### src/rtl/load_sequencer_rr.sv
`timescale 1ns/1ps
`default_nettype none
// ============================================================================
// Module   : load_sequencer_rr
// Purpose  : Round-robin scheduler that shares one ROM-to-FIFO loader between
//            two requesters. It latches the winner's ROM base address and
//            word count, pulses the loader start, then waits for done. It
//            returns a one-cycle ack on completion, or a one-cycle err on a
//            zero count or a watchdog timeout (the loader is aborted first).
// Revision : 1.0 - initial release
// ============================================================================
module load_sequencer_rr #(
  parameter int ADDR_W  = 8,
  parameter int CNT_W   = 8,
  parameter int TIMEOUT = 1023
) (
  input  logic              clk,
  input  logic              reset,
  input  logic [1:0]        req,
  input  logic [ADDR_W-1:0] base_addr0,
  input  logic [CNT_W-1:0]  n_loads0,
  input  logic [ADDR_W-1:0] base_addr1,
  input  logic [CNT_W-1:0]  n_loads1,
  output logic [1:0]        ack,
  output logic [1:0]        err,
  output logic              busy,
  output logic              grant_id,
  output logic              ld_start,
  output logic [ADDR_W-1:0] ld_base_addr,
  output logic [CNT_W-1:0]  ld_n_loads,
  output logic              ld_abort,
  input  logic              ld_done
);

  // Watchdog counter is a fixed 10 bits; TIMEOUT must lie in 1..1023.
  localparam int             c_tmo_w   = 10;
  localparam logic [c_tmo_w-1:0] c_timeout = c_tmo_w'(TIMEOUT);

  typedef enum logic [2:0] {
    S_IDLE  = 3'd0,
    S_CHECK = 3'd1,
    S_WAIT  = 3'd2,
    S_ACK   = 3'd3,
    S_ABORT = 3'd4,
    S_ERR   = 3'd5
  } state_t;

  state_t               r_state;
  logic                 r_ptr;     // preferred requester when both request
  logic [c_tmo_w-1:0]   r_cnt;     // cycles spent in WAIT

  logic                 w_pick;    // arbitration winner in IDLE
  logic [1:0]           w_grant_oh;
  logic [c_tmo_w-1:0]   w_cnt_inc;
  logic                 w_cnt_expire;

  // Winner selection, one-hot of the current grantee, and watchdog next-value.
  always_comb begin
    w_pick       = (req == 2'b11) ? r_ptr : req[1];
    w_grant_oh   = grant_id ? 2'b10 : 2'b01;
    w_cnt_inc    = r_cnt + c_tmo_w'(1);
    // The second term only guards against an already-saturated counter.
    w_cnt_expire = (w_cnt_inc == c_timeout) || (r_cnt == c_timeout);
  end

  // Sequencer FSM: every output is a register written alongside the state.
  always_ff @(posedge clk or negedge reset) begin
    if (!reset) begin
      r_state      <= S_IDLE;
      r_ptr        <= 1'b0;
      r_cnt        <= '0;
      ack          <= 2'b00;
      err          <= 2'b00;
      busy         <= 1'b0;
      grant_id     <= 1'b0;
      ld_start     <= 1'b0;
      ld_abort     <= 1'b0;
      ld_base_addr <= '0;
      ld_n_loads   <= '0;
    end else begin
      // Pulse outputs default low so each is high for exactly one cycle.
      ack      <= 2'b00;
      err      <= 2'b00;
      ld_start <= 1'b0;
      ld_abort <= 1'b0;

      case (r_state)
        S_IDLE: begin
          if (req != 2'b00) begin
            grant_id     <= w_pick;
            ld_base_addr <= w_pick ? base_addr1 : base_addr0;
            ld_n_loads   <= w_pick ? n_loads1   : n_loads0;
            busy         <= 1'b1;
            r_state      <= S_CHECK;
          end
        end

        S_CHECK: begin
          if (ld_n_loads == '0) begin
            // Nothing to load: report an error without touching the loader.
            err     <= w_grant_oh;
            r_ptr   <= ~grant_id;
            r_state <= S_ERR;
          end else begin
            ld_start <= 1'b1;
            r_cnt    <= '0;
            r_state  <= S_WAIT;
          end
        end

        S_WAIT: begin
          // A done on the very cycle the watchdog expires still completes.
          if (ld_done) begin
            ack     <= w_grant_oh;
            r_ptr   <= ~grant_id;
            r_state <= S_ACK;
          end else begin
            if (r_cnt != c_timeout) begin
              r_cnt <= w_cnt_inc;
            end
            if (w_cnt_expire) begin
              ld_abort <= 1'b1;
              r_state  <= S_ABORT;
            end
          end
        end

        S_ACK: begin
          busy    <= 1'b0;
          r_state <= S_IDLE;
        end

        S_ABORT: begin
          err     <= w_grant_oh;
          r_ptr   <= ~grant_id;
          r_state <= S_ERR;
        end

        S_ERR: begin
          busy    <= 1'b0;
          r_state <= S_IDLE;
        end

        default: begin
          busy    <= 1'b0;
          r_state <= S_IDLE;
        end
      endcase
    end
  end

endmodule
`default_nettype wire
### config.mk
export PLATFORM = asap7
export DESIGN_NAME = load_sequencer_rr
export DESIGN_NICKNAME = d
export VERILOG_FILES = /design/src/rtl/load_sequencer_rr.sv
export SDC_FILE = /design/constraint.sdc
export NUM_CORES = 1
export LEC_CHECK = 0
export ABC_AREA = 0
export BUFFER_PORTS_ARGS = -buffer_cell BUFx4_ASAP7_75t_R
export CAP_MARGIN = 20
export CORE_MARGIN = 2
export CORE_UTILIZATION = 45
export CORNER = WC
export CTS_CLUSTER_DIAMETER = 50
export DETAILED_ROUTE_END_ITERATION = 16
export PLACE_DENSITY_LB_ADDON = 0.3
export SETUP_SLACK_MARGIN = 30.0
export SLEW_MARGIN = 0
export SYNTH_ARGS = -nofsm -noshare
export SYNTH_HDL_FRONTEND = slang
export SYNTH_SLANG_ARGS = --single-unit
### constraint.sdc
# times in ps, capacitances in fF
create_clock -name clk -period 560 [get_ports clk]
set_input_delay 112 -clock clk [delete_from_list [all_inputs] [get_ports clk]]
set_output_delay 112 -clock clk [all_outputs]
set_load 5 [all_outputs]
# Word level (Yosys, flattened, before mapping)
# Index checks and enable logic that the tools add are counted.
# classes
n_bitwise	2
n_addsub	1
reduce_logical	12
eq_ne	14
n_mux	27
# op_table
operator	count
two-way mux 10 bit	3
equality test 10 bit, second input constant	2
case mux 10 bit (2 select lines)	1
two-way mux 8 bit	2
two-way mux 3 bit	4
!= test 2 bit, second input constant	6
case mux 3 bit (4 select lines)	1
adder 10 x 1 -> 10 bit, second input constant	1
!= test 10 bit, second input constant	1
two-way mux 1 bit	9
logical NOT 8 bit	1
two-way mux 2 bit	4
AND reduction 2 bit	3
case mux 2 bit (2 select lines)	1
AND reduction 4 bit	1
nonzero test 2 bit	2
equality test 3 x 1 -> 1 bit, second input constant	1
equality test 3 x 2 -> 1 bit, second input constant	1
equality test 3 bit, second input constant	1
logical NOT 3 bit	1
!= test 3 bit, second input constant	1
case mux 1 bit (3 select lines)	1
AND reduction 3 bit	1
nonzero test 3 bit	1
other kinds (5)	6
# totals
register_bits	38
word_cells	67
in_bits	37
output_inout_bits	24

# Depth between registers and ports, before layout
# logic_depth
depth_word	6
mapped_depth	7

# Least setup slack after synthesis
# OpenSTA, ideal clock, no wires.
# synth_timing
path_type	register -> register
startpoint	register r_cnt[0]
endpoint	register r_cnt[3]
period_less_slack_ps	448.6
required_time_ps	527.6
stages_incl_launch_ff	8
t_arrival_ps	416.1
setup_slack_ps	111.4
setup_ps	32.4
path_cell_list	DFFASRHQNx1 OR4x2 OR3x1 BUFx6f OR2x6 NAND2x2 OA211x2 BUFx6f
# synth_between
elab_chain_len	4
word_cells_on_any_way	7
cone_classes	1 x add/sub; 2 x eq/ne; 3 x mux; 1 x reduce/logical
# synth_lines
element	line_no	source
from (decl)	50	logic [c_tmo_w-1:0] r_cnt;
from (signal assigned)	119	r_cnt <= w_cnt_inc;
adder 10 x 1 -> 10 bit	61	w_cnt_inc = r_cnt + c_tmo_w'(1);
two-way mux 10 bit	118	if (r_cnt != c_timeout) begin
two-way mux 10 bit	113	if (ld_done) begin
case mux 10 bit (2 select lines)	87	case (r_state)
# Parallel ways exist; a longest one is shown, timed or not. The select of a mux whose other input is x is not followed.
# A chain may end at the register's enable or synchronous reset.

# Final worst setup path
# layout_timing
startpoint	register r_cnt[0]
endpoint	register r_cnt[9]
# Same word-level chain as after synthesis.

==> results by group <==
Floorplanning
  • Io pins: 61
  • Initial Util: 47.7%
  • Die X: 12.5 um
  • Rows: 30
  • Core area: 68.2 um^2
  • Height of the die: 12.5 um
  • Die area: 156 um^2

Critical path
  • Crit path max-delay cell type: DFFASRHQNx1
  • Crit path launch type: flop
  • CP peak stage delay: 121 ps
  • Buf/Inv on CP: 0
  • Reg-to-Reg Start: r_cnt[0]
  • CP endpoint: r_cnt[9]
  • Reg2reg path depth: 5
  • CP Max Fanout: 11
  • CP Cell Sequence: OR4x2 > OR3x1 > OR2x6 > NAND2x2 > AO221x2
  • Critical Path AT: 536 ps
  • Req. time, crit path: 612 ps
  • Crit path from: r_cnt[0]
  • Worst reg2reg path endpoint: r_cnt[9]
  • Delay-heaviest family, CP: simple AND/OR/NAND/NOR gates
  • CP Class: flop to flop
  • R2r setup slk: 76 ps
  • Critical Path Sink Type: flop
  • Crit path depth: 5

Logic synthesis
  • Syn Area/Cell: 0.133 um^2
  • Yosys cell types: 35
  • Sequential area share after synthesis: 44.2%
  • Count leader, synth: INVx1
  • Asr flop ratio synth: 100%
  • Synthesized instance count: 245
  • Ys Warns: 1
  • Ranking of synthesized cells by area: DFFASRHQNx1, INVx1, OA211x2, AOI21x1, NAND2x1
  • Synthesized area: 32.6 um^2
  • Largest area contributor in the netlist: DFFASRHQNx1
  • Commonest cells in the netlist: INVx1, DFFASRHQNx1, NAND2x1, OA211x2, AOI21x1
  • FF+latch count, synth: 38
  • Share of the synthesized area in the top cell type: 44.2%
  • Top_reg_cell synth: DFFASRHQNx1

Timing
  • Worst Slack Setup Final: 76.1 ps
  • Final min period: 484 ps
  • Final worst path period share: 86.4%
  • Fmax: 2070 MHz
  • Relative slew slack: 17.5%
  • RSZ-0062 raised after global routing: false
  • Final Hold Viols: 0
  • Hold WS: 47.3 ps
  • Clock skew: 8.75 ps
  • Tightest Pin Transition: 264 ps
  • Final setup vio count: 0
  • Slew Limit Fails: 0
  • Setup TNS Final: 0 ps

Drt
  • Detail Route Antenna Nets: 0
  • First-pass DRT Iterations: 4
  • M3 wire len: 322 um
  • DR DRC count: 0
  • M2 WL: 222 um
  • Via count: 2403
  • Vias per cell: 5.99
  • Top sig layer: M5
  • Drt wl/cell: 1.67 um
  • Wire length on M4: 82 um
  • Routed WL: 668 um
  • Drt initial violations: 52

Clock tree
  • Root buffer cell: BUFx2
  • CTS tree: done
  • PostCTS Resize Cnt: 0
  • Clk sinks: 38
  • Post-CTS Setup Bufs: 0
  • H-tree levels: 2
  • Clk pin slew, worst setup/hold paths: 55 ps
  • CTS Buffer Depth: 2
  • Hold Buf Count CTS: 0
  • CTS Buf Count: 5
  • Clock Latency Late Sink: 80 ps

Placed design
  • Number of buffers added on ports: 60
  • Post-DP HPWL: 534 um
  • GP Congestion: 0.558
  • Dpl ws: 89.1 ps

Pwr
  • LEAKAGE: 414 nW
  • Peak supply drop: 2.36 mV
  • PD cells: 7390 mW/mm^2

Global routing
  • Largest net degree at the start of global routing: 39
  • GRT Util Overall: 5.32%
  • Grt total ovfl: 0
  • First-pass GRT wire length: 1.06 mm
  • Vias in the first global route: 2208

Finish
  • Diodes inserted: 0
  • Share of cells above drive strength 1: 34.3%
  • Synth-to-Final Area Change: 28.0%
  • Fin nets: 377

Status
  • Outcome: complete, no violations

Job
  • Max-cap violations: 0

Min path
  • HP Class: input pin to asynchronous set/reset pin
worst min path at each step:
stage	from	end	cells past startpoint
5_1_grt	reset	r_cnt[8]	1
6_report	reset	r_cnt[8]	1
2_1_floorplan	ld_base_addr[0]	ld_base_addr[0]	1
4_1_cts	reset	r_cnt[8]	1
3_3_place_gp	ld_base_addr[6]	ld_base_addr[6]	1
3_5_place_dp	ld_base_addr[6]	ld_base_addr[6]	1
stage by stage:
stage,utilization [%],instances,power [mW],area [um^2]
2_1_floorplan,-,282,0.234,34.2
3_3_place_gp,60.1,393,0.276,41.0
3_5_place_dp,60.1,393,0.277,41.0
4_1_cts,61.1,401,0.310,41.7
5_1_grt,61.1,401,0.321,41.7
6_report,61.1,401,0.308,41.7
power by group:
part           internal, mW  switching, mW
clock                0.0131         0.0205
sequential           0.0855         0.0183
combinational        0.0746         0.0959
cells in the final DEF, fill, tap and decap left out, types with 2 or more instances in the layout:
master	Yosys	routed
BUFx4	0	60
INVx1	58	58
DFFASRHQNx1	38	38
TIEHIx1	1	38
NAND2x1	22	22
OA211x2	19	19
AOI21x1	17	17
AO21x1	13	12
BUFx2	7	9
AND3x1	8	8
OR3x1	8	8
NOR2x1	6	6
AND4x1	4	4
AND2x2	4	4
OA21x2	4	4
AND5x1	3	3
OR2x2	3	3
OR4x1	3	3
OAI21x1	3	3
AOI211x1	2	2
OR4x2	2	2
AND4x2	2	2
INVx3	0	2
flip-flops by register name (all words and copies together) (netlist names), 2 cells and up:
signal	flops
ld_base_addr	8
r_cnt	10
ld_n_loads	8
err	2
ack	2
r_state	3
kinds of logic after synthesis:
logic type	synth area share, %
AND/OR/NAND/NOR	20.1
other	0.134
adder cells (fa/ha/maj)	0.403
flip-flops	44.2
XOR/XNOR	0.492
buffers and inverters	12.1
AO/OA/AOI/OAI	22.5
worst reg2reg max path, stage delays in order, from the launching register on:
cell,delay [ps]
DFFASRHQNx1,121
OR4x2,90
OR3x1,97
OR2x6,67
NAND2x2,28
AO221x2,53
cell type report:
type	count	area, um^2
fill	381	26.5
timing repair buffer	64	6.42
sequential	38	14.4
tap	60	1.75
multi-input combinational	134	14.2
inverter	59	2.60
clock inverter	2	0.146
clock buffer	6	0.539
tie	38	1.66
metal layers:
metal / track usage (%) / up-vias
M7: 0 / -
M6: 0 / 0
M5: 2.41 / 0
M4: 2.93 / 42
M3: 10.5 / 147
M2: 10.3 / 1259
M1: - / 955
Power figures use the tool's default switching activity.
